===== config.mk =====
export PLATFORM = asap7
export DESIGN_NAME = fht_unload_flat
export DESIGN_NICKNAME = d
export VERILOG_FILES = /design/src/rtl/fht_unload_pkg.sv /design/src/rtl/fht_unload_if.sv /design/src/rtl/fht_unload_line.sv /design/src/rtl/fht_unload.sv /design/src/flat_wrapper.sv
export SDC_FILE = /design/constraint.sdc
export NUM_CORES = 1
export LEC_CHECK = 0
export BUFFER_PORTS_ARGS = -buffer_cell BUFx2_ASAP7_75t_R
export CAP_MARGIN = 10
export CORE_UTILIZATION = 64
export CORNER = TC
export CTS_CLUSTER_DIAMETER = 25
export DETAILED_ROUTE_END_ITERATION = 10
export PLACE_DENSITY = 0.93
export REMOVE_ABC_BUFFERS = 1
export SLEW_MARGIN = 30
export SYNTH_ARGS = -nofsm -noshare
export SYNTH_HDL_FRONTEND = slang
export SYNTH_SLANG_ARGS = --single-unit

===== constraint.sdc =====
# times in ps, capacitances in fF
create_clock -name iCLK -period 890 [get_ports iCLK]
set_input_delay 89 -clock iCLK [delete_from_list [all_inputs] [get_ports iCLK]]
set_output_delay 89 -clock iCLK [all_outputs]
set_load 10 [all_outputs]

===== src/rtl/fht_unload_pkg.sv =====
// fht_unload shared definitions: size defaults, derived widths, FSM states.
package fht_unload_pkg;

  localparam int D_BIT_DEF = 17;
  localparam int A_BIT_DEF = 8;

  // Number of result points held across the four banks.
  function automatic int n_points(input int a_bit);
    return 4 << a_bit;
  endfunction

  // Point index width: bank address plus the 2-bit bank number.
  function automatic int idx_width(input int a_bit);
    return a_bit + 2;
  endfunction

  typedef enum logic [1:0] {
    ST_IDLE  = 2'd0,
    ST_FETCH = 2'd1,
    ST_EMIT  = 2'd2
  } state_e;

endpackage


===== src/rtl/fht_unload_if.sv =====
// Result stream of the FHT unloader: one point per beat, valid/ready handshake.
interface fht_unload_if import fht_unload_pkg::*; #(
  parameter int D_BIT = D_BIT_DEF,
  parameter int A_BIT = A_BIT_DEF
);
  logic [D_BIT-1:0]            data;
  logic [idx_width(A_BIT)-1:0] index;
  logic                        valid;
  logic                        ready;
  logic                        last;

  modport master (output data, index, valid, last, input ready);
  modport slave  (input data, index, valid, last, output ready);
endinterface


===== src/rtl/fht_unload_line.sv =====
// Ping-pong pair of 4-word line registers feeding the result stream.
// FHT_UNLOAD_ABS_EN: store saturated |x| at capture instead of the raw point.
module fht_unload_line import fht_unload_pkg::*; #(
  parameter int D_BIT = D_BIT_DEF,
  parameter int A_BIT = A_BIT_DEF
) (
  input  logic                        clk,
  input  logic                        rst_n,
  input  logic                        clr,
  input  logic                        cap,
  input  logic [3:0][D_BIT-1:0]       cap_data,
  input  logic                        ready,
  output logic [D_BIT-1:0]            data,
  output logic [idx_width(A_BIT)-1:0] index,
  output logic                        valid,
  output logic                        last,
  output logic [1:0]                  occ,
  output logic                        freeing
);
  logic [1:0][3:0][D_BIT-1:0] line_q, line_d;
  logic [1:0][A_BIT-1:0]      laddr_q, laddr_d;
  logic [1:0]                 lvld_q, lvld_d;
  logic                       rd_ptr_q, rd_ptr_d, wr_ptr_q, wr_ptr_d;
  logic [1:0]                 bsel_q, bsel_d;
  logic [A_BIT-1:0]           wcnt_q, wcnt_d;
  logic [3:0][D_BIT-1:0]      cap_w;
  logic                       fire;

`ifdef FHT_UNLOAD_ABS_EN
  localparam logic [D_BIT-1:0] DMIN = {1'b1, {(D_BIT-1){1'b0}}};
  localparam logic [D_BIT-1:0] DMAX = {1'b0, {(D_BIT-1){1'b1}}};
  // Magnitude per bank; the most negative value saturates to the max positive.
  always_comb begin
    for (int k = 0; k < 4; k++) begin
      cap_w[k] = cap_data[k];
      if (cap_data[k][D_BIT-1])
        cap_w[k] = (cap_data[k] == DMIN) ? DMAX : -cap_data[k];
    end
  end
`else
  assign cap_w = cap_data;
`endif

  assign valid   = lvld_q[rd_ptr_q];
  assign data    = line_q[rd_ptr_q][bsel_q];
  assign index   = {laddr_q[rd_ptr_q], bsel_q};
  assign last    = valid & (&index);  // index N-1 is all ones
  assign fire    = valid & ready;
  assign freeing = fire & (bsel_q == 2'd3);
  assign occ     = {1'b0, lvld_q[0]} + {1'b0, lvld_q[1]};

  // Beat select / line retire, and capture into the free line.
  always_comb begin
    line_d   = line_q;
    laddr_d  = laddr_q;
    lvld_d   = lvld_q;
    rd_ptr_d = rd_ptr_q;
    wr_ptr_d = wr_ptr_q;
    bsel_d   = bsel_q;
    wcnt_d   = wcnt_q;
    if (clr) begin
      lvld_d   = '0;
      rd_ptr_d = 1'b0;
      wr_ptr_d = 1'b0;
      bsel_d   = '0;
      wcnt_d   = '0;
    end else begin
      if (freeing) begin
        lvld_d[rd_ptr_q] = 1'b0;
        rd_ptr_d         = ~rd_ptr_q;
        bsel_d           = '0;
      end else if (fire) begin
        bsel_d = bsel_q + 2'd1;
      end
      // Lines are captured in address order, so a counter tags them.
      if (cap) begin
        line_d[wr_ptr_q]  = cap_w;
        laddr_d[wr_ptr_q] = wcnt_q;
        lvld_d[wr_ptr_q]  = 1'b1;
        wr_ptr_d          = ~wr_ptr_q;
        wcnt_d            = wcnt_q + A_BIT'(1);
      end
    end
  end

  // Line state registers.
  always_ff @(posedge clk or negedge rst_n) begin
    if (!rst_n) begin
      line_q   <= '0;
      laddr_q  <= '0;
      lvld_q   <= '0;
      rd_ptr_q <= 1'b0;
      wr_ptr_q <= 1'b0;
      bsel_q   <= '0;
      wcnt_q   <= '0;
    end else begin
      line_q   <= line_d;
      laddr_q  <= laddr_d;
      lvld_q   <= lvld_d;
      rd_ptr_q <= rd_ptr_d;
      wr_ptr_q <= wr_ptr_d;
      bsel_q   <= bsel_d;
      wcnt_q   <= wcnt_d;
    end
  end
endmodule


===== src/rtl/fht_unload.sv =====
// FHT result unloader: on the rising edge of iRDY read all four banks line by
// line and serialise the points in index order. Optional FHT_UNLOAD_ABS_EN
// turns the stream into saturated magnitudes.
module fht_unload import fht_unload_pkg::*; #(
  parameter int D_BIT = D_BIT_DEF,
  parameter int A_BIT = A_BIT_DEF
) (
  input  logic             iCLK,
  input  logic             iRESET,
  input  logic             iRDY,
  output logic [A_BIT-1:0] oADDR_RD,
  input  logic [D_BIT-1:0] iDATA_0,
  input  logic [D_BIT-1:0] iDATA_1,
  input  logic [D_BIT-1:0] iDATA_2,
  input  logic [D_BIT-1:0] iDATA_3,
  output logic             oBUSY,
  output logic             oABORT,
  fht_unload_if.master     st
);
  localparam logic [A_BIT:0] LINES = {1'b1, {A_BIT{1'b0}}};

  state_e           state_q, state_d;
  logic             rdy_q, rdy_d;
  logic [A_BIT-1:0] addr_q, addr_d;
  logic [A_BIT:0]   nxt_q, nxt_d;       // next line address to issue
  logic [1:0]       vld_pipe_q, vld_pipe_d; // read in flight: issued, RAM sampled
  logic             busy_q, busy_d, abort_q, abort_d;
  logic             start, abort, done, cap, clr, can_issue;
  logic             l_valid, l_last, l_free;
  logic [1:0]       occ;
  logic [2:0]       used;

  fht_unload_line #(.D_BIT(D_BIT), .A_BIT(A_BIT)) u_line (
    .clk      (iCLK),
    .rst_n    (iRESET),
    .clr      (clr),
    .cap      (cap),
    .cap_data ({iDATA_3, iDATA_2, iDATA_1, iDATA_0}),
    .ready    (st.ready),
    .data     (st.data),
    .index    (st.index),
    .valid    (l_valid),
    .last     (l_last),
    .occ      (occ),
    .freeing  (l_free)
  );

  assign st.valid = l_valid;
  assign st.last  = l_last;
  assign oADDR_RD = addr_q;
  assign oBUSY    = busy_q;
  assign oABORT   = abort_q;

  // Sequencing: edge detect, read issue gated on line credits, abort.
  always_comb begin
    start     = iRDY & ~rdy_q;
    abort     = (state_q != ST_IDLE) & ~iRDY;
    done      = (state_q == ST_EMIT) & l_valid & st.ready & l_last;
    // Lines held plus reads in flight; a line retiring this edge frees a slot.
    used      = {1'b0, occ} + {2'b0, vld_pipe_q[0]} + {2'b0, vld_pipe_q[1]};
    can_issue = (state_q != ST_IDLE) & (nxt_q != LINES) &
                (used < (3'd2 + {2'b0, l_free}));
    cap       = vld_pipe_q[1] & ~abort;
    clr       = abort | done;

    state_d    = state_q;
    rdy_d      = iRDY;
    addr_d     = addr_q;
    nxt_d      = nxt_q;
    vld_pipe_d = {vld_pipe_q[0], 1'b0};
    busy_d     = busy_q;
    abort_d    = 1'b0;

    if (can_issue) begin
      addr_d        = nxt_q[A_BIT-1:0];
      nxt_d         = nxt_q + {{A_BIT{1'b0}}, 1'b1};
      vld_pipe_d[0] = 1'b1;
    end

    case (state_q)
      ST_IDLE: if (start) begin
        state_d       = ST_FETCH;
        addr_d        = '0;
        nxt_d         = {{A_BIT{1'b0}}, 1'b1};
        vld_pipe_d[0] = 1'b1;
        busy_d        = 1'b1;
      end
      ST_FETCH: if (vld_pipe_q[1]) state_d = ST_EMIT;
      ST_EMIT: if (done) begin
        state_d = ST_IDLE;
        busy_d  = 1'b0;
        addr_d  = '0;
      end
      default: state_d = ST_IDLE;
    endcase

    // RAM(A) is being overwritten: drop everything in flight.
    if (abort) begin
      state_d    = ST_IDLE;
      busy_d     = 1'b0;
      addr_d     = '0;
      vld_pipe_d = '0;
      abort_d    = 1'b1;
    end
  end

  // FSM and control registers.
  always_ff @(posedge iCLK or negedge iRESET) begin
    if (!iRESET) begin
      state_q    <= ST_IDLE;
      rdy_q      <= 1'b1;
      addr_q     <= '0;
      nxt_q      <= '0;
      vld_pipe_q <= '0;
      busy_q     <= 1'b0;
      abort_q    <= 1'b0;
    end else begin
      state_q    <= state_d;
      rdy_q      <= rdy_d;
      addr_q     <= addr_d;
      nxt_q      <= nxt_d;
      vld_pipe_q <= vld_pipe_d;
      busy_q     <= busy_d;
      abort_q    <= abort_d;
    end
  end
endmodule


===== src/flat_wrapper.sv =====
// flat-port wrapper written by rule: the top's interface ports become plain ports
module fht_unload_flat import fht_unload_pkg::*;
#(
  parameter int D_BIT = D_BIT_DEF,
  parameter int A_BIT = A_BIT_DEF
)
  (iCLK, iRESET, iRDY, oADDR_RD, iDATA_0, iDATA_1, iDATA_2, iDATA_3, oBUSY, oABORT, st_data, st_index, st_valid, st_last, st_ready);
  fht_unload_if #(.D_BIT(D_BIT), .A_BIT(A_BIT)) st_i ();
  input  logic iCLK;
  input  logic iRESET;
  input  logic iRDY;
  output logic [A_BIT-1:0] oADDR_RD;
  input  logic [D_BIT-1:0] iDATA_0;
  input  logic [D_BIT-1:0] iDATA_1;
  input  logic [D_BIT-1:0] iDATA_2;
  input  logic [D_BIT-1:0] iDATA_3;
  output logic oBUSY;
  output logic oABORT;
  output wire logic [$bits(st_i.data)-1:0] st_data;
  output wire logic [$bits(st_i.index)-1:0] st_index;
  output wire logic [$bits(st_i.valid)-1:0] st_valid;
  output wire logic [$bits(st_i.last)-1:0] st_last;
  input wire logic [$bits(st_i.ready)-1:0] st_ready;
  assign st_data = st_i.data;
  assign st_index = st_i.index;
  assign st_valid = st_i.valid;
  assign st_last = st_i.last;
  assign st_i.ready = st_ready;
  fht_unload #(.D_BIT(D_BIT), .A_BIT(A_BIT)) u_core (.iCLK(iCLK), .iRESET(iRESET), .iRDY(iRDY), .oADDR_RD(oADDR_RD), .iDATA_0(iDATA_0), .iDATA_1(iDATA_1), .iDATA_2(iDATA_2), .iDATA_3(iDATA_3), .oBUSY(oBUSY), .oABORT(oABORT), .st(st_i));
endmodule

===== asap7_excerpts/config.mk =====
# From asap7/config.mk (excerpt)
# A value set with ?= is a default, which the design's own settings replace.
export DONT_USE_CELLS          = *x1p*_ASAP7* *xp*_ASAP7*
export DONT_USE_CELLS          += SDF* ICG*
export MIN_ROUTING_LAYER       ?= M2
export MIN_CLK_ROUTING_LAYER   ?= M4
export MAX_ROUTING_LAYER       ?= M7

===== asap7_excerpts/tech.lef =====
# From asap7/lef/asap7_tech_1x_201209.lef (excerpt)
LAYER M2
  TYPE ROUTING ;
  DIRECTION HORIZONTAL ;
  WIDTH 0.018 ;
  PITCH 0.045 0.036 ;
END M2
LAYER M3
  TYPE ROUTING ;
  DIRECTION VERTICAL ;
  PITCH 0.036 ;
  WIDTH 0.018 ;
END M3
LAYER M4
  TYPE ROUTING ;
  DIRECTION HORIZONTAL ;
  PITCH 0.048 ;
  WIDTH 0.024 ;
END M4
LAYER M5
  TYPE ROUTING ;
  DIRECTION VERTICAL ;
  PITCH 0.048 ;
  WIDTH 0.024 ;
END M5
LAYER M6
  TYPE ROUTING ;
  DIRECTION HORIZONTAL ;
  PITCH 0.064 ;
  WIDTH 0.032 ;
END M6
LAYER M7
  TYPE ROUTING ;
  DIRECTION VERTICAL ;
  PITCH 0.064 ;
  WIDTH 0.032 ;
  TYPE ROUTING ;
  DIRECTION VERTICAL ;
END M7
# From asap7/lef/asap7sc7p5t_28_R_1x_220121a.lef (excerpt)
SITE asap7sc7p5t
  CLASS CORE ;
  SIZE 0.054 BY 0.270 ;
END asap7sc7p5t

===== asap7_excerpts/setRC.tcl =====
# From asap7/setRC.tcl (excerpt)
# kohm/um and fF/um, for estimates until the routed wires are extracted.
set_layer_rc -layer M2 -resistance 4.62311E-02 -capacitance 1.84542E-01
set_layer_rc -layer M3 -resistance 3.63251E-02 -capacitance 1.53955E-01
set_layer_rc -layer M4 -resistance 2.03083E-02 -capacitance 1.89434E-01
set_layer_rc -layer M5 -resistance 1.93005E-02 -capacitance 1.71593E-01
set_layer_rc -layer M6 -resistance 1.18619E-02 -capacitance 1.76146E-01
set_layer_rc -layer M7 -resistance 1.25311E-02 -capacitance 1.47030E-01
set_wire_rc -signal -resistance 3.23151E-02 -capacitance 1.73323E-01
set_wire_rc -clock -resistance 5.13971E-02 -capacitance 1.44549E-01

===== asap7_excerpts/cells.lib =====
/* An excerpt, not the whole library; the values are those that the flow read. Cells: for some kinds
   of gate, the type with the most instances after synthesis (run 1). It also covers part of the
   worst setup path after layout (run 1). Some of that path's arcs have their delay table, in full.
   Further tables are examples, with their first few index points only. Units and nominal
   conditions, the same in each file, are given once. Everything else is left out. */
/* asap7/lib/NLDM/asap7sc7p5t_AO_RVT_TT_nldm_211120.lib.gz */
library (asap7sc7p5t_AO_RVT_TT_nldm_211120) {
  delay_model : table_lookup;
  capacitive_load_unit (1,ff);
  leakage_power_unit : "1pW";
  time_unit : "1ps";
  voltage_unit : "1V";
  nom_temperature : 25;
  nom_voltage : 0.7;
  operating_conditions (PVT_0P7V_25C) {
    process : 1;
    temperature : 25;
    voltage : 0.7;
  }
  lu_table_template (delay_template_7x7_x1) {
    variable_1 : input_net_transition;
    variable_2 : total_output_net_capacitance;
  }
  cell (AO211x2_ASAP7_75t_R) {
    area : 0.23328;
    pin (Y) {
      direction : output;
      function : "(A1 * A2) + (B) + (C)";
      max_capacitance : 92.16;
      timing () {
        related_pin : "A2";
        timing_sense : positive_unate;
        timing_type : combinational;
        cell_rise (delay_template_7x7_x1) {
          index_1 ("5, 10, 20, 40, 80, 160, 320");
          index_2 ("1.44, 2.88, 5.76, 11.52, 23.04, 46.08, 92.16");
          values ( \
            "26.6985, 30.6205, 37.248, 49.2675, 72.3846, 118.16, 209.43", \
            "27.8398, 31.7463, 38.4008, 50.4108, 73.5266, 119.314, 210.585", \
            "30.0779, 33.9826, 40.6225, 52.6427, 75.7663, 121.545, 212.82", \
            "34.617, 38.5314, 45.1641, 57.2034, 80.3396, 126.111, 217.39", \
            "41.835, 45.8505, 52.6106, 64.6588, 87.8968, 133.683, 224.96", \
            "53.1247, 57.342, 64.2616, 76.4908, 99.7244, 145.629, 237.002", \
            "69.2405, 73.7641, 80.9886, 93.3722, 116.649, 162.569, 254.14" \
          );
        }
      }
    }
    pin (A1) {
      direction : input;
      capacitance : 0.904652;
    }
    pin (A2) {
      direction : input;
      capacitance : 0.85239;
    }
    pin (B) {
      direction : input;
      capacitance : 0.820134;
    }
    pin (C) {
      direction : input;
      capacitance : 0.859869;
    }
  }
}
/* asap7/lib/NLDM/asap7sc7p5t_INVBUF_RVT_TT_nldm_220122.lib.gz */
library (asap7sc7p5t_INVBUF_RVT_TT_nldm_211120) {
  lu_table_template (delay_template_7x7_x1) {
    variable_1 : input_net_transition;
    variable_2 : total_output_net_capacitance;
  }
  cell (INVx1_ASAP7_75t_R) {
    area : 0.04374;
    leakage_power () {
      value : 51.1588;
    }
    pin (Y) {
      direction : output;
      function : "!A";
      max_capacitance : 46.08;
    }
    pin (A) {
      direction : input;
      capacitance : 0.619928;
    }
  }
  cell (INVx2_ASAP7_75t_R) {
    area : 0.05832;
    pin (Y) {
      direction : output;
      function : "!A";
      max_capacitance : 92.16;
      timing () {
        related_pin : "A";
        timing_sense : negative_unate;
        timing_type : combinational;
        cell_fall (delay_template_7x7_x1) {
          index_1 ("5, 10, 20, 40, 80, 160, 320");
          index_2 ("1.44, 2.88, 5.76, 11.52, 23.04, 46.08, 92.16");
          values ( \
            "5.72438, 8.12161, 12.8499, 22.1735, 40.862, 78.2716, 153.012", \
            "7.30973, 9.83937, 14.5092, 23.8839, 42.5137, 79.938, 154.639", \
            "9.59509, 12.9774, 18.1067, 27.4291, 46.1422, 83.5147, 158.124", \
            "12.5998, 17.2747, 24.2315, 34.7631, 53.3924, 90.5851, 165.239", \
            "16.4394, 22.9061, 32.6405, 46.77, 67.9027, 104.956, 179.416", \
            "21.1929, 30.1373, 43.4081, 62.7872, 91.71, 134.283, 208.809", \
            "26.7563, 38.9331, 57.5861, 84.5454, 124.127, 182.486, 267.653" \
          );
        }
      }
    }
    pin (A) {
      direction : input;
      capacitance : 1.19281;
    }
  }
}
/* asap7/lib/NLDM/asap7sc7p5t_OA_RVT_TT_nldm_211120.lib.gz */
library (asap7sc7p5t_OA_RVT_TT_nldm_211120) {
  cell (OA21x2_ASAP7_75t_R) {
    area : 0.10206;
    leakage_power () {
      value : 177.822;
    }
    pin (Y) {
      direction : output;
      function : "(A1 * B) + (A2 * B)";
      max_capacitance : 92.16;
    }
    pin (A1) {
      direction : input;
      capacitance : 0.554684;
    }
    pin (A2) {
      direction : input;
      capacitance : 0.584891;
    }
    pin (B) {
      direction : input;
      capacitance : 0.572654;
    }
  }
}
/* asap7/lib/NLDM/asap7sc7p5t_SEQ_RVT_TT_nldm_220123.lib */
library (asap7sc7p5t_SEQ_RVT_TT_nldm_220123) {
  power_lut_template (passive_power_template_7x1) {
    variable_1 : input_transition_time;
  }
  cell (DFFASRHQNx1_ASAP7_75t_R) {
    area : 0.37908;
    leakage_power () {
      value : 288.555;
    }
    pin (QN) {
      direction : output;
      function : "IQN";
      max_capacitance : 46.08;
    }
    pin (CLK) {
      direction : input;
      capacitance : 0.462899;
      internal_power () {
        when : "(!D * !RESETN * !SETN * !QN)";
        rise_power (passive_power_template_7x1) {
          index_1 ("5, 10, 20");
          values ( \
            "0.267014, 0.264108, 0.259228" \
          );
        }
      }
    }
    pin (D) {
      direction : input;
      capacitance : 0.561679;
    }
    pin (RESETN) {
      direction : input;
      capacitance : 0.73979;
    }
    pin (SETN) {
      direction : input;
      capacitance : 1.07945;
    }
    ff (IQN,IQNN) {
      clear : "!SETN";
      clocked_on : "CLK";
      next_state : "!D";
      preset : "!RESETN";
    }
  }
}
/* asap7/lib/NLDM/asap7sc7p5t_SIMPLE_RVT_TT_nldm_211120.lib.gz */
library (asap7sc7p5t_SIMPLE_RVT_TT_nldm_211120) {
  cell (NAND2x1_ASAP7_75t_R) {
    area : 0.08748;
    leakage_power () {
      value : 91.2355;
    }
    pin (Y) {
      direction : output;
      function : "(!A) + (!B)";
      max_capacitance : 46.08;
    }
    pin (A) {
      direction : input;
      capacitance : 0.990183;
    }
    pin (B) {
      direction : input;
      capacitance : 0.990331;
    }
  }
}

=== Word level (Yosys, flattened, before mapping) ===
Index checks and enable logic that the tools add are counted.

* Register bits: 190
* Input port bits: 72
* Output and inout port bits: 39

* Add/sub/neg operators: 7
* Order comparisons: 6
* Equality and inequality tests: 7
* Mux-type cells: 53
* Bitwise operators: 21
* Reductions and logical operators: 12

{| class="wikitable"
|+ Operator list
! cell !! count
|-
| 2-to-1 mux 68 bit || 3
|-
| bitwise mux 136 bit || 1
|-
| 2-to-1 mux 8 bit || 9
|-
| demux 68 bit (select 1 bit) || 1
|-
| binary-select mux 17 bit (select 2 bit) || 1
|-
| 2-to-1 mux 9 bit || 3
|-
| 2-to-1 mux 2 bit || 12
|-
| 2-to-1 mux 17 bit || 1
|-
| bitwise mux 16 bit || 1
|-
| one-hot mux 8 bit (2 select lines) || 1
|-
| 2-to-1 mux 1 bit || 15
|-
| bitwise AND 1 bit || 11
|-
| AND reduction 10 bit || 1
|-
| adder 9 x 1 -> 9 bit (second input constant) || 1
|-
| != test 3 x 1 -> 1 bit (second input constant) || 3
|-
| != test 9 bit (second input constant) || 1
|-
| adder 8 x 1 -> 8 bit (second input constant) || 1
|-
| demux 8 bit (select 1 bit) || 1
|-
| NOT 1 bit || 6
|-
| one-hot mux 2 bit (3 select lines) || 1
|-
| AND reduction 3 bit || 2
|-
| nonzero test 2 bit || 3
|-
| nonzero test 3 bit || 2
|-
| == test 2 bit (second input constant) || 2
|-
| 19 further kinds || 23
|}

=== Logic depth before layout (Yosys ltp) ===
Gate-level depths: netlist (run 1).

* Word-level depth: 11
* Gate-level depth with buffers: 10
* Gate-level depth less buffers: 6

=== Cells and area by module ===
From an unflattened synthesis (run 1), not the netlist that was laid out.

* Cells, all modules: 992
* Area total of the unflattened synthesis: 144.561 um2

{| class="wikitable"
|+ By module, submodules not included
! module !! instances !! cells an instance !! area an instance (um2)
|-
| fht_unload_line || 1 || 871 || 125.723
|-
| fht_unload || 1 || 121 || 18.837
|}

=== Worst setup path after synthesis (run 1) ===
Ideal clock, no wire load.

* Kind: flip-flop to output port
* Start point: reg u_core.u_line.rd_ptr_q
* End point: out st_last
* Arrival time: 280.3 ps
* Data required time: 801.0 ps
* Slack: 520.7 ps
* Cell stages (with the launch flop): 7
* Buffers on the path: 1
* Path through: DFFASRHQNx1 BUFx6f AND2x2 AOI21x1 AND4x2 INVx1 AOI21x1

* Longest elaborated chain between the ends: 4
* Elaborated cells between the ends (all ways): 6

{| class="wikitable"
|+ RTL lines
! what !! line !! RTL
|-
| start, declared || fht_unload_line.sv:23 || <nowiki>logic rd_ptr_q, rd_ptr_d, wr_ptr_q, wr_ptr_d;</nowiki>
|-
| start signal, assigned || fht_unload_line.sv:100 || <nowiki>rd_ptr_q <= rd_ptr_d;</nowiki>
|-
| 2-to-1 mux 8 bit (not written as such) (2 in a row) || fht_unload_line.sv:46 || <nowiki>assign index = {laddr_q[rd_ptr_q], bsel_q};</nowiki>
|-
| via st_index[2] || flat_wrapper.sv:20 || <nowiki>output wire logic [$bits(st_i.index)-1:0] st_index;</nowiki>
|-
| AND reduction 10 bit || fht_unload_line.sv:47 || <nowiki>assign last = valid & (&index);</nowiki>
|-
| bitwise AND 1 bit || fht_unload_line.sv:47 ||
|-
| end, declared || flat_wrapper.sv:22 || <nowiki>output wire logic [$bits(st_i.last)-1:0] st_last;</nowiki>
|}

The timed path passes the listed nets, and every way through them passes these cells. The select of a mux whose other input is x is not followed.

=== Worst setup path after layout (run 1) ===
* Start point: reg u_core.u_line.rd_ptr_q
* End point: reg u_core.u_line.line_q[86] (netlist bit)

* Longest elaborated chain between the ends: 8
* Elaborated cells between the ends (all ways): 12

{| class="wikitable"
|+ RTL lines
! what !! line !! RTL
|-
| 2-to-1 mux 8 bit (not written as such) or 2-to-1 mux 1 bit (tied branches) (2 in a row) || fht_unload_line.sv:46, fht_unload_line.sv:44 ||
|-
| AND reduction 10 bit or bitwise AND 1 bit (tied branches) || fht_unload_line.sv:47, fht_unload.sv:58 ||
|-
| bitwise AND 1 bit, on equally long branches || fht_unload_line.sv:47, fht_unload.sv:58 ||
|-
| bitwise AND 1 bit (*) || fht_unload.sv:58 || <nowiki>done = (state_q == ST_EMIT) & l_valid & st.ready & l_last;</nowiki>
|-
| OR 1 bit (*) || fht_unload.sv:64 || <nowiki>clr = abort | done;</nowiki>
|-
| NOT 1 bit (no line) (*) || -- ||
|-
| AND reduction 2 bit (no line) (*) || -- ||
|-
| end signal, assigned || fht_unload_line.sv:97 || <nowiki>line_q <= line_d;</nowiki>
|-
| end, declared || fht_unload_line.sv:20 || <nowiki>logic [1:0][3:0][D_BIT-1:0] line_q, line_d;</nowiki>
|}

Mark *: on every way between the ends. The rest lies on a longest branch, timed or not. The select of a mux whose other input is x is not followed.
A chain may end at the register's enable or synchronous reset.

=== Use of the excerpt's cells after synthesis (run 1) ===
{| class="wikitable"
|+ Cells by type
! cell !! count !! area (um2)
|-
| DFFASRHQNx1 || 190 || 72.025
|-
| NAND2x1 || 183 || 16.009
|-
| OA21x2 || 144 || 14.697
|-
| INVx1 || 85 || 3.718
|-
| AO211x2 || 3 || 0.700
|-
| INVx2 || 1 || 0.058
|-
| other types (27) || 365 || 36.989
|-
| all cells || 971 || 144.196
|}

=== Cell delays on the worst setup path of the routed design (run 1) ===
Extracted parasitics: loads include the wires, and delays are computed at the effective capacitance, not at the whole load.

* Kind: flip-flop to flip-flop
* Clock arrival at the launching flip-flop: 83.3 ps

{| class="wikitable"
|+ Arcs
! cell !! pins !! edges !! wire delay to the input (ps) !! input transition (ps) !! fanout !! load capacitance (fF) !! arc delay (ps) !! arrival at the output (ps)
|-
| DFFASRHQNx1 || CLK to QN || rise to rise || 0.0 || 16.4 || 17 || 12.69 || 111.5 || 194.8
|-
| INVx2 || A to Y || rise to fall || 0.6 || 125.6 || 46 || 37.54 || 103.4 || 298.7
|-
| OR3x1 || A to Y || fall to fall || 3.5 || 157.5 || 2 || 2.13 || 61.6 || 363.9
|-
| AOI211x1 || A1 to Y || fall to rise || 0.2 || 24.8 || 5 || 4.70 || 40.7 || 404.8
|-
| AO211x2 || A2 to Y || rise to rise || 0.2 || 70.9 || 48 || 41.29 || 104.4 || 509.4
|-
| BUFx6f || A to Y || rise to rise || 29.7 || 224.9 || 70 || 60.80 || 72.0 || 611.1
|-
| OR2x2 || B to Y || rise to rise || 27.1 || 134.4 || 1 || 0.81 || 41.5 || 679.7
|-
| OA21x2 || B to Y || rise to rise || 0.1 || 12.7 || 1 || 0.68 || 21.6 || 701.4
|}

* Arrival time: 701.4 ps
* Data required time: 953.9 ps
* Slack: 252.5 ps

==> metrics.md, run 1 <==
| Metric | Value |
|---|---|
| Adder-cell share of the synthesized area | 0.142% |
| FP Rows | 55 |
| LEAKAGE | 111 nW |
| Worst path depth | 7 |
| M3 Use GR | 24.8% |
| Fraction of synthesized cell area in xor and xnor cells | 0.779% |
| Routed wire per std cell | 1.99 um |
| DIE AREA | 289 um^2 |
| Maximum number of pins on one net before global-route repair | 118 |
| Setup repair after global routing missed its margin | no |
| Global route total overflow | 0 |
| Worst-case clock buffer depth | 2 |
| Antenna cells | 0 |
| Register-to-Register Setup Slack | 252 ps |
| Maximum frequency from static timing analysis | 1570 MHz |
| Die span in y | 17.0 um |
| CP max stage delay | 111 ps |
| M2 routing resource usage after global routing | 27.3% |
| Clk sinks | 190 |
| Critical R2R Capture | u_core.u_line.line_q[86]$_DFFE_PN0P_ |
| Cell with the most instances after synthesis | DFFASRHQNx1 |
| Worst IR Drop VDD | 3.94 mV |
| Slew at the pin closest to its max-slew limit | 239 ps |
| Netlist area before placement | 144 um^2 |
| Data arrival at the endpoint of the critical path | 701 ps |
| Category of cells accounting for the largest share of critical-path delay | buffers and inverters |
| Net count reported at finish | 1313 |
| Max-slew violations | 0 |
| Wire length of the first global-routing pass | 4380 um |
| Share of final-layout standard cells stronger than drive strength 1 | 36.9% |
| Overall routing resource usage | 11.7% |
| Clock slew seen by the registers of the worst setup and hold paths | 18 ps |
| Cell taking the most area after synthesis | DFFASRHQNx1 |
| Number of port buffers | 110 |
| Placer congestion estimate | 0.548 |
| Total half-perimeter wirelength after legalization and detailed placement | 1780 um |
| Portion of the post-synthesis area used by sequential elements | 49.9% |
| Total via count after detailed routing | 9750 |
| Total number of yosys warnings | 1 |
| Number of optimization iterations in the first detailed-route pass | 4 |
| Critical path peak fanout | 70 |
| First-iteration detailed-routing DRC count | 251 |
| Total of endpoints with negative setup slack in the final report | 0 |
| Slowest library cell on the worst path | DFFASRHQNx1 |
| M4 usage | 2.39% |
| Clock root buffer master | BUFx4 |
| Number of global-route vias before repair | 9107 |
| Synthesized instance count | 971 |
| Detail Route Antenna Nets | 0 |
| Level count of the clock H-tree | 4 |
| Busiest grt layer | M2 |
| Kind of end point of the critical path | register |
| Mean number of vias per cell | 7.16 |
| Final period utilization | 71.6% |
| Total power draw | 0.00146 W |
| Worst slew margin relative to its limit | 25.4% |
| Min Tclk post-route | 638 ps |
| Number of clock buffers inserted by TritonCTS | 17 |
| Drt total wl | 2710 um |
| Syn Area/Cell | 0.149 um^2 |
| Core Region | 222 um^2 |
| Critical path required time | 954 ps |
| Area share of the leading cell type in the synthesized netlist | 49.9% |
| Number of synthesized register bits | 190 |
| Clock latency of the later-clocked register in the worst-skew pair | 85 ps |
| Critical Path End | u_core.u_line.line_q[86]$_DFFE_PN0P_ |
| Effective utilization at floorplan | 64.9% |
| Worst hold-check path type | input pin to register |
| CTS tree | done |
| Area grow syn2layout | 14.9% |
| Cell Chain, Critical Path | INVx2, OR3x1, AOI211x1, AO211x2, BUFx6f, OR2x2, OA21x2 |
| Worst-case clock skew | 6.28 ps |
| Die Wd | 17.0 um |
| Area fraction in compound gates after synthesis | 22.5% |
| Cell depth of the worst flop-to-flop path | 7 |
| Number of top-level pins | 111 |
| Synth top cells by count | 190 x DFFASRHQNx1, 183 x NAND2x1, 144 x OA21x2, 85 x INVx1, 55 x AND2x2 |
| Crit path launch | u_core.u_line.rd_ptr_q$_DFFE_PN0P_ |
| Share of flip-flops with an asynchronous set or reset | 100% |
| Area fraction in and, or, nand and nor cells after synthesis | 19.7% |
| Final routed DRC violation total | 0 |
| Final count of hold timing violations | 0 |
| Number of distinct library cell variants in the gate-level netlist after synthesis | 33 |
| Critical Path Source Type | register |
| Worst path bufs/invs | 2 |
| Worst setup path category | register to register |
| Most used flip-flop cell after synthesis | DFFASRHQNx1 |
| MaxCap Viol Count | 0 |
| Outcome | complete, no violations |
| Main area contributors after synthesis | DFFASRHQNx1 50%, NAND2x1 11%, OA21x2 10% |
| Final worst hold slack | 10.9 ps |
| Power per unit of standard cell area | 8810 mW/mm^2 |
| Dominant combinational cell family by area after synthesis | compound AO/OA/AOI/OAI gates |
| Worst r2r src | u_core.u_line.rd_ptr_q$_DFFE_PN0P_ |
[layer usage]
metal | wire [um] | up-vias
M7 | 0 | -
M4 | 338 | 88
M1 | - | 3549
M2 | 852 | 5402
M3 | 1440 | 711
M6 | 0 | 0
M5 | 77 | 0
[per-stage QoR]
| step | setup TNS [ps] | std cells | area (um^2) | util [%] | setup WS (ps) |
|---|---|---|---|---|---|
| floorplan | -637 | 1097 | 146 | - | -106 |
| CTS | 0 | 1359 | 165 | 74.3 | 278 |
| global route | 0 | 1362 | 166 | 74.6 | 246 |
| detailed placement | 0 | 1328 | 160 | 72.0 | 285 |
| finish | 0 | 1362 | 166 | 74.6 | 252 |
| global placement | 0 | 1323 | 158 | 71.2 | 292 |
[registers in the layout, summed over array words and instances, names as in the netlist]
signal                  count
u_core.u_line.line_q      136
u_core.u_line.laddr_q      16
u_core.nxt_q                9
u_core.oADDR_RD             8
u_core.u_line.wcnt_q        8
u_core.state_q              2
u_core.u_line.bsel_q        2
u_core.u_line.lvld_q        2
u_core.vld_pipe_q           2
u_core.oABORT               1
u_core.oBUSY                1
u_core.rdy_q                1
u_core.u_line.rd_ptr_q      1
u_core.u_line.wr_ptr_q      1
[layout by cell type, fill, tap and decap left out, types with 4 or more instances in the layout]
master / n
OR3x1: 29
AOI211x1: 8
AO21x1: 42
TIEHIx1: 190
INVx1: 85
OA211x2: 52
OA21x2: 144
BUFx2: 112
AND2x2: 55
AOI21x1: 12
XOR2x2: 4
OAI21x1: 21
AO21x2: 17
AND3x1: 15
NAND2x1: 183
BUFx10: 20
DFFASRHQNx1: 190
OR2x2: 26
NOR2x1: 5
BUFx12f: 4
[area by class of cell]
cell class / instances / area, um^2
clock buffers: 24 / 4.48
clock inverters: 7 / 0.612
fillers: 1010 / 56.5
inverters: 86 / 3.78
multi-input cells: 631 / 62.1
flip-flops and latches: 190 / 72.0
well taps: 110 / 3.21
tie cells: 190 / 8.31
repair buffers: 124 / 11.1
[cells by family after synthesis]
| kind of cell | Yosys count |
|---|---|
| AND/OR/NAND/NOR | 322 |
| AO/OA/AOI/OAI | 301 |
| flip-flops | 190 |
| buffers and inverters | 149 |
| XOR/XNOR | 7 |
| adder cells (fa/ha/maj) | 1 |
| other | 1 |
[worst min path at each step]
stage	startpoint	to	slack, ps	cells after the start
after detailed placement	u_core.u_line.line_q[54]$_DFFE_PN0P_	u_core.u_line.line_q[54]$_DFFE_PN0P_	69	2
after floorplan	iRESET	u_core.rdy_q$_DFF_PN1_	62	0
after global placement	u_core.u_line.line_q[64]$_DFFE_PN0P_	u_core.u_line.line_q[64]$_DFFE_PN0P_	70	2
final	iRDY	u_core.rdy_q$_DFF_PN1_	11	1
after CTS	iRESET	u_core.oADDR_RD[0]$_DFF_PN0_	3	1
after global routing	iRDY	u_core.rdy_q$_DFF_PN1_	5	1
[repair_timing]
action	in CTS	in global routing
setup buffers	0	0
hold endpoints to repair	0	12
gates resized for setup	0	0
hold buffers	0	1
[where the power goes]
group | switching [W] | internal (W) | leakage (nW)
Sequential | 0.0000903 | 0.000408 | 34.0
Combinational | 0.000409 | 0.000355 | 70.2
Clock | 0.0000904 | 0.000106 | 7.28
Power figures use the tool's default switching activity.
==> run 2: changes to the inputs <==
Settings changed: ABC_AREA set to 1, CORE_UTILIZATION 64 to 55, PLACE_DENSITY 0.93 to 0.85.
Clock period 890 ps to 555 ps, I/O delays scaled along.
==> run 2 against run 1 <==
Effect of this change: routed wire length increased by 34%; synthesized cell count up 33%; worst setup slack got worse by 230 ps; critical path depth rose by 1; clock skew rose by 0.19 ps; first-iteration DRC count is 10% lower; largest cell class is now multi-input gates; highest routed layer unchanged.
==> metrics.md, run 2 <==
| Metric | Value |
|---|---|
| Outcome | complete, no violations (unchanged) |
| Final count of hold timing violations | 0 (unchanged) |
| Worst setup path category | register to output pin (was register to register) |
| MaxCap Viol Count | 0 (unchanged) |
| Most frequent cells in the layout | 195 x INVx1, 190 x DFFASRHQNx1, 190 x TIEHIx1 (was 190 x DFFASRHQNx1, 190 x TIEHIx1, 183 x NAND2x1) |
| Number of global-route vias before repair | 11.6k (was 9107) |
| Internal power component | 0.00130 W (was 0.000869 W) |
| Fill cell total of the finished layout | 1646 (was 1010) |
| DIE AREA | 427 um^2 (was 289 um^2) |
| Routed wire per std cell | 2.06 um (was 1.99 um) |
| Drt total wl | 3620 um (was 2710 um) |
| Register-to-Register Setup Slack | 83 ps (was 252 ps) |
| Max-slew violations | 0 (unchanged) |
| Synth top cells by count | 197 x INVx1, 190 x DFFASRHQNx1, 163 x NAND2x1, 159 x OAI21x1, 153 x OA21x2 (was 190 x DFFASRHQNx1, 183 x NAND2x1, 144 x OA21x2, 85 x INVx1, 55 x AND2x2) |
| Cell depth of the worst flop-to-flop path | 13 (was 7) |
| Number of synthesized register bits | 190 (unchanged) |
| Number of optimization iterations in the first detailed-route pass | 4 (unchanged) |
| Total power draw | 0.00250 W (was 0.00146 W) |
| Worst hold-check path type | input pin to async pin (was input pin to register) |
| Global route total overflow | 0 (unchanged) |
| Mean number of vias per cell | 7.05 (was 7.16) |
| Critical path required time | 500 ps (was 954 ps) |
| Combined area of the multi-input logic cells | 99.9 um^2 (was 62.1 um^2) |
| Data arrival at the endpoint of the critical path | 475 ps (was 701 ps) |
| Clk sinks | 190 (unchanged) |
| Number of clock buffers inserted by TritonCTS | 17 (unchanged) |
| Number of distinct library cell variants in the gate-level netlist after synthesis | 33 (unchanged) |
| Clock latency of the later-clocked register in the worst-skew pair | 88 ps (was 85 ps) |
| Critical path peak fanout | 53 (was 70) |
| Critical Path End | st_data[15] (was u_core.u_line.line_q[86]$_DFFE_PN0P_) |
| Largest registers in the final layout | u_core.u_line.line_q (136), u_core.u_line.laddr_q (16), u_core.nxt_q (9) (unchanged) |
| Share of flip-flops with an asynchronous set or reset | 100% (unchanged) |
| Worst slew margin relative to its limit | 19.7% (was 25.4%) |
| Total setup buffers inserted after CTS | 0 (unchanged) |
| Cts-stage hold buffer count | 70 (was 0) |
| Final period utilization | 95.7% |
| Overall routing resource usage | 10.3% (was 11.7%) |
| Wire length of the first global-routing pass | 5800 um (was 4380 um) |
| Sw Share | 48.0% (was 40.4%) |
| Worst-case clock skew | 6.47 ps (was 6.28 ps) |
| Level count of the clock H-tree | 4 (unchanged) |
| Number of top-level pins | 111 (unchanged) |
| Total via count after detailed routing | 12.4k (was 9750) |
| Largest register FFs | 136 (unchanged) |
| Logic pwr share | 60.7% (was 52.4%) |
| Setup repair after global routing missed its margin | no (unchanged) |
| Antenna cells | 0 (unchanged) |
| Crit path launch | u_core.u_line.rd_ptr_q$_DFFE_PN0P_ (unchanged) |
| Core Region | 342 um^2 (was 222 um^2) |
| Final worst hold slack | 3.86 ps (was 10.9 ps) |
| Net switching power | 0.00120 W (was 0.000589 W) |
| Commonest non-fill, non-tap cell in the layout | INVx1 |
| Netlist area before placement | 192 um^2 (was 144 um^2) |
| Cell with the most instances after synthesis | INVx1 (was DFFASRHQNx1) |
| Total number of yosys warnings | 1 (unchanged) |
| Maximum number of pins on one net before global-route repair | 124 (was 118) |
| Net count reported at finish | 1680 (was 1313) |
| Most used flip-flop cell after synthesis | DFFASRHQNx1 (unchanged) |
| First-iteration detailed-routing DRC count | 225 (was 251) |
| Slew at the pin closest to its max-slew limit | 257 ps (was 239 ps) |
| Effective utilization at floorplan | 56.1% (was 64.9%) |
| Share of power burned in registers | 25.9% (was 34.2%) |
| Biggest register | u_core.u_line.line_q (unchanged) |
| Cell taking the most area after synthesis | DFFASRHQNx1 (unchanged) |
| Worst IR Drop VDD | 6.13 mV (was 3.94 mV) |
| Final routed DRC violation total | 0 (unchanged) |
| Area grow syn2layout | 13.7% (was 14.9%) |
| Total half-perimeter wirelength after legalization and detailed placement | 2180 um (was 1780 um) |
| Critical R2R Capture | u_core.u_line.line_q[14]$_DFFE_PN0P_ (was u_core.u_line.line_q[86]$_DFFE_PN0P_) |
| Kind of end point of the critical path | output pin (was register) |
| Clock root buffer master | BUFx4 (unchanged) |
| Die Wd | 20.7 um (was 17.0 um) |
| Number of port buffers | 110 (unchanged) |
| Critical Path Source Type | register (unchanged) |
| Clock group share of total power | 13.4% (was 13.5%) |
| Placer congestion estimate | 0.537 (was 0.548) |
| Total of endpoints with negative setup slack in the final report | 0 (unchanged) |
| Die span in y | 20.7 um (was 17.0 um) |
| Area share of the leading cell type in the synthesized netlist | 37.6% (was 49.9%) |
| Syn Area/Cell | 0.148 um^2 (was 0.149 um^2) |
| Worst-case clock buffer depth | 2 (unchanged) |
| Area taken by flip-flops and latches | 72.0 um^2 (unchanged) |
| Power per unit of standard cell area | 11500 mW/mm^2 (was 8810 mW/mm^2) |
| Clock slew seen by the registers of the worst setup and hold paths | 19 ps (was 18 ps) |
| CTS tree | done (unchanged) |
| Post_cts resized | 0 (unchanged) |
| Synthesized instance count | 1293 (was 971) |
| Worst r2r src | u_core.u_line.rd_ptr_q$_DFFE_PN0P_ (unchanged) |
| Detail Route Antenna Nets | 0 (unchanged) |
| FP Rows | 68 (was 55) |
| Share of final-layout standard cells stronger than drive strength 1 | 32.4% (was 36.9%) |
| Maximum frequency from static timing analysis | 1880 MHz |
| Final-layout setup total negative slack | 0 ps (unchanged) |
| Portion of the post-synthesis area used by sequential elements | 37.6% (was 49.9%) |
| Main area contributors after synthesis | DFFASRHQNx1 38%, OAI21x1 9.7%, NAND3x1 8.8% (was DFFASRHQNx1 50%, NAND2x1 11%, OA21x2 10%) |
| Min Tclk post-route | 531 ps |
| LEAKAGE | 150 nW (was 111 nW) |
-- run 2: cell count changes after synthesis, moves of 33 or more --
cell     before  now
AND2x2       55    9
INVx1        85  197
AO21x1       42    9
NAND3x1       0  105
OA211x2      52    3
NAND3x2       0   50
NAND2x2       0   58
OAI21x1      21  159
-- run 2: power by group through the flow --
| stage | logic, W | registers, W | clock network (W) |
|---|---|---|---|
| after floorplan | 0.00131 | 0.000677 | 0 |
| after global placement | 0.00146 | 0.000655 | 0 |
| after detailed placement | 0.00148 | 0.000658 | 0 |
| after CTS | 0.00149 | 0.000648 | 0.000336 |
| after global routing | 0.00158 | 0.000655 | 0.000347 |
| final | 0.00152 | 0.000648 | 0.000335 |
-- run 2: how the worst min path moves through the flow --
stage / from / to / slack (ps) / cells after the start
3_3_place_gp: u_core.u_line.wr_ptr_q$_DFFE_PN0P_ / u_core.u_line.wr_ptr_q$_DFFE_PN0P_ / 61 / 1
5_1_grt: iRESET / u_core.u_line.line_q[134]$_DFFE_PN0P_ / 2 / 2
6_report: iRESET / u_core.u_line.line_q[134]$_DFFE_PN0P_ / 4 / 2
2_1_floorplan: iRESET / u_core.rdy_q$_DFF_PN1_ / 29 / 0
3_5_place_dp: u_core.u_line.wr_ptr_q$_DFFE_PN0P_ / u_core.u_line.wr_ptr_q$_DFFE_PN0P_ / 62 / 1
4_1_cts: iDATA_3[7] / u_core.u_line.line_q[58]$_DFFE_PN0P_ / 0.2 / 3
-- run 2: cells by family after synthesis --
| logic type | after synthesis | share of synthesized area, % |
|---|---|---|
| xor+xnor | 5 | 0.418 |
| compound gates | 345 | 19.8 |
| other cells | 1 | 0.0228 |
| fa+ha+maj | 1 | 0.106 |
| buf+inv | 300 | 10.3 |
| flops | 190 | 37.6 |
| simple gates | 451 | 31.8 |
-- run 2: worst max-delay path, stage by stage (launching register included) --
cell and delay [ps]:
DFFASRHQNx1 79, BUFx6f 42, INVx2 31, BUFx3 71
OA21x2 47, OA21x2 21, OA21x2 21, OR3x1 15
BUFx2 37
-- run 2: area by class of cell --
| type | instances | share of cell area [%] |
|---|---|---|
| clock buffers | 20 | 1.82 |
| clock inverters | 12 | 1.20 |
| inverters | 204 | 4.19 |
| multi-input cells | 802 | 45.8 |
| flip-flops and latches | 190 | 33.0 |
| well taps | 136 | 1.82 |
| tie cells | 190 | 3.81 |
| repair buffers | 202 | 8.33 |
-- run 2: layer usage --
metal / GRT usage, % / routed length [um] / vias up
M7: 0 / 0 / -
M6: 0 / 0 / 0
M5: 1.81 / 73 / 0
M4: 2.21 / 385 / 83
M3: 22.4 / 1940 / 775
M2: 23.8 / 1220 / 6988
M1: - / - / 4534
-- run 2: through the flow --
step | std cells | instance area [um^2] | setup slack (ps) | util, %
final | 1756 | 218 | 24.0 | 63.8
after detailed placement | 1646 | 204 | 115 | 59.5
after global placement | 1646 | 204 | 119 | 59.5
after CTS | 1748 | 215 | 25.4 | 63.0
after floorplan | 1386 | 189 | -1476 | -
after global routing | 1756 | 218 | 10.8 | 63.8
==> run 3: changes to the inputs <==
Settings changed: RECOVER_POWER set to 100.
==> run 3 against run 2 <==
Effect of this change: the run now ends with capacitance limit, slew limit unresolved; clock power barely moved; via count fell by 0.31%; combinational power barely moved; die area did not move; worst hold slack improved by 4.3 ps; sequential power barely moved; flip-flop and latch count did not move; clock skew rose by 0.31 ps; largest power group unchanged.
==> metrics.md, run 3 (synthesis gave the netlist of run 2 again) <==
| Metric | Value |
|---|---|
| CTS tree | done (unchanged) |
| Final routed DRC violation total | 0 (unchanged) |
| Outcome | complete, but fails checks (was complete, no violations) |
| Share of final-layout standard cells stronger than drive strength 1 | 30.8% (was 32.4%) |
| Kind of end point of the critical path | register (was output pin) |
| Startpoint of the most critical hold path | iRDY |
| Drt total wl | 3620 um (unchanged) |
| Setup repair after global routing missed its margin | no (unchanged) |
| Global route total overflow | 0 (unchanged) |
| Number of global-route vias before repair | 11.6k (unchanged) |
| Worst slew margin relative to its limit | -76.6% (was 19.7%) |
| Post-route insts no fill | 1756 (unchanged) |
| Min Tclk post-route | 536 ps (was 531 ps) |
| Logic pwr share | 60.2% (was 60.7%) |
| Total half-perimeter wirelength after legalization and detailed placement | 2180 um (unchanged) |
| Largest registers in the final layout | u_core.u_line.line_q (136), u_core.u_line.laddr_q (16), u_core.nxt_q (9) (unchanged) |
| Power per unit of standard cell area | 11500 mW/mm^2 (about the same) |
| LEAKAGE | 145 nW (was 150 nW) |
| Critical path peak fanout | 69 (was 53) |
| Critical path required time | 622 ps (was 500 ps) |
| Total via count after detailed routing | 12.3k (was 12.4k) |
| MaxCap Viol Count | 1 (was 0) |
| Worst setup path category | register to register (was register to output pin) |
| Violated checks | capacitance limit, slew limit |
| Antenna cells | 0 (unchanged) |
| Largest register FFs | 136 (unchanged) |
| Net switching power | 0.00118 W (was 0.00120 W) |
| Wire length of the first global-routing pass | 5800 um (unchanged) |
| Area grow syn2layout | 11.7% (was 13.7%) |
| Max-slew violations | 137 (was 0) |
| Biggest register | u_core.u_line.line_q (unchanged) |
| Number of clock buffers inserted by TritonCTS | 17 (unchanged) |
| Commonest non-fill, non-tap cell in the layout | INVx1 (unchanged) |
| DRT M2 WL | 1220 um (about the same) |
| Data arrival at the endpoint of the critical path | 603 ps (was 475 ps) |
| Worst hold-check path type | input pin to register (was input pin to async pin) |
| Worst-case clock buffer depth | 2 (unchanged) |
| Area of placed instances | 204 um^2 (unchanged) |
| Die span in y | 20.7 um (unchanged) |
| Internal power component | 0.00129 W (was 0.00130 W) |
| Slew at the pin closest to its max-slew limit | 565 ps (was 257 ps) |
| Number of port buffers | 110 (unchanged) |
| Detail Route Antenna Nets | 0 (unchanged) |
| Total of endpoints with negative setup slack in the final report | 0 (unchanged) |
| Routed wire per std cell | 2.06 um (unchanged) |
| Number of optimization iterations in the first detailed-route pass | 6 (was 4) |
| First-iteration detailed-routing DRC count | 218 (was 225) |
| Total M4 wirelength after detailed routing | 381 um (was 385 um) |
| Total setup buffers inserted after CTS | 0 (unchanged) |
| Worst IR Drop VDD | 5.77 mV (was 6.13 mV) |
| Final period utilization | 96.6% (was 95.7%) |
| Clock root buffer master | BUFx4 (unchanged) |
| Number of top-level pins | 111 (unchanged) |
| Fill cell total of the finished layout | 1685 (was 1646) |
| Level count of the clock H-tree | 4 (unchanged) |
| Clock group share of total power | 13.5% (was 13.4%) |
| Die Wd | 20.7 um (unchanged) |
| DP Cell Count | 1646 (unchanged) |
| Finished layout cell area | 214 um^2 (was 218 um^2) |
| Core Region | 342 um^2 (unchanged) |
| FP Rows | 68 (unchanged) |
| Most frequent cells in the layout | 199 x INVx1, 190 x DFFASRHQNx1, 190 x TIEHIx1 (was 195 x INVx1, 190 x DFFASRHQNx1, 190 x TIEHIx1) |
| Clock latency of the later-clocked register in the worst-skew pair | 88 ps (about the same) |
| Sw Share | 47.9% (was 48.0%) |
| Placer congestion estimate | 0.537 (unchanged) |
| Worst r2r src | u_core.u_line.rd_ptr_q$_DFFE_PN0P_ (unchanged) |
| Clk sinks | 190 (unchanged) |
| Effective utilization at floorplan | 56.1% (unchanged) |
| Worst-case clock skew | 6.78 ps (was 6.47 ps) |
| Overall routing resource usage | 10.3% (unchanged) |
| Maximum frequency from static timing analysis | 1870 MHz (was 1880 MHz) |
| Final count of hold timing violations | 0 (unchanged) |
| Crit path launch | u_core.u_line.rd_ptr_q$_DFFE_PN0P_ (unchanged) |
| WL M3 | 1950 um (was 1940 um) |
| Critical Path Source Type | register (unchanged) |
| Net count reported at finish | 1680 (unchanged) |
| Mean number of vias per cell | 7.03 (was 7.05) |
| Maximum number of pins on one net before global-route repair | 124 (unchanged) |
| Clock slew seen by the registers of the worst setup and hold paths | 21 ps (was 19 ps) |
| Final-layout setup total negative slack | 0 ps (unchanged) |
| Share of power burned in registers | 26.2% (was 25.9%) |
| DIE AREA | 427 um^2 (unchanged) |
| Post_cts resized | 0 (unchanged) |
[run 3: timing repair]
item / CTS / global route
setup endpoints to repair: 0 / 0
endpoints found under the hold margin: 199 / 2
hold buffers: 70 / 1
[run 3: area by class of cell]
cell class	count	area (um^2)	share of cell area, %
well taps	136	3.97	1.85
clock buffers	20	3.98	1.86
inverters	204	9.08	4.24
tie cells	190	8.31	3.88
clock inverters	12	2.61	1.22
multi-input cells	802	97.2	45.4
flip-flops and latches	190	72.0	33.6
repair buffers	202	17.0	7.92
[run 3: layer usage]
| layer | GRT usage [%] | share of wire (%) | vias to the layer above |
|---|---|---|---|
| M7 | 0 | 0 | - |
| M6 | 0 | 0 | 0 |
| M5 | 1.81 | 1.9 | 0 |
| M4 | 2.21 | 11 | 75 |
| M3 | 22.4 | 54 | 759 |
| M2 | 23.8 | 34 | 6957 |
| M1 | - | - | 4551 |
[run 3: path summary, 6_finish.rpt]
path | to | slack, ps | cells past startpoint
setup / recovery | u_core.u_line.line_q[68]$_DFFE_PN0P_ | 19 | 12
hold / removal | u_core.rdy_q$_DFF_PN1_ | 8 | 3
setup reg to reg | u_core.u_line.line_q[68]$_DFFE_PN0P_ | 19 | 12
hold reg to reg | u_core.vld_pipe_q[1]$_DFF_PN0_ | 61 | 1
max in group asynchronous | u_core.u_line.line_q[6]$_DFFE_PN0P_ | 153 | 3
min in group asynchronous | u_core.u_line.line_q[134]$_DFFE_PN0P_ | 51 | 2
[run 3: through the flow]
step                hold WS, ps  util, %  setup WS [ps]  total power [W]
finish                     8.19     62.6           19.0          0.00247
global route               3.04     62.6           11.8          0.00255
CTS                       0.162     63.0           25.4          0.00248
detailed placement         61.9     59.5            115          0.00214
global placement           60.6     59.5            119          0.00212
floorplan                  28.8        -          -1476          0.00199
[run 3: power groups by stage]
| stage | Combinational [W] | Sequential, W | Clock, W |
|---|---|---|---|
| 6_report | 0.00149 | 0.000649 | 0.000335 |
| 3_3_place_gp | 0.00146 | 0.000655 | 0 |
| 3_5_place_dp | 0.00148 | 0.000658 | 0 |
| 5_1_grt | 0.00155 | 0.000656 | 0.000347 |
| 4_1_cts | 0.00149 | 0.000648 | 0.000336 |
| 2_1_floorplan | 0.00131 | 0.000677 | 0 |
[run 3: worst max-delay path, stage by stage, from the launching register on]
cell and delay (ps):
DFFASRHQNx1 79, BUFx6f 41, INVx2 31, NAND2x1 20
NAND2x2 17, NAND2x2 10, NOR2x1 17, NAND3x1 13
OAI21x1 18, BUFx10 35, BUFx3 103, OAI21x1 41
NAND2x2 23
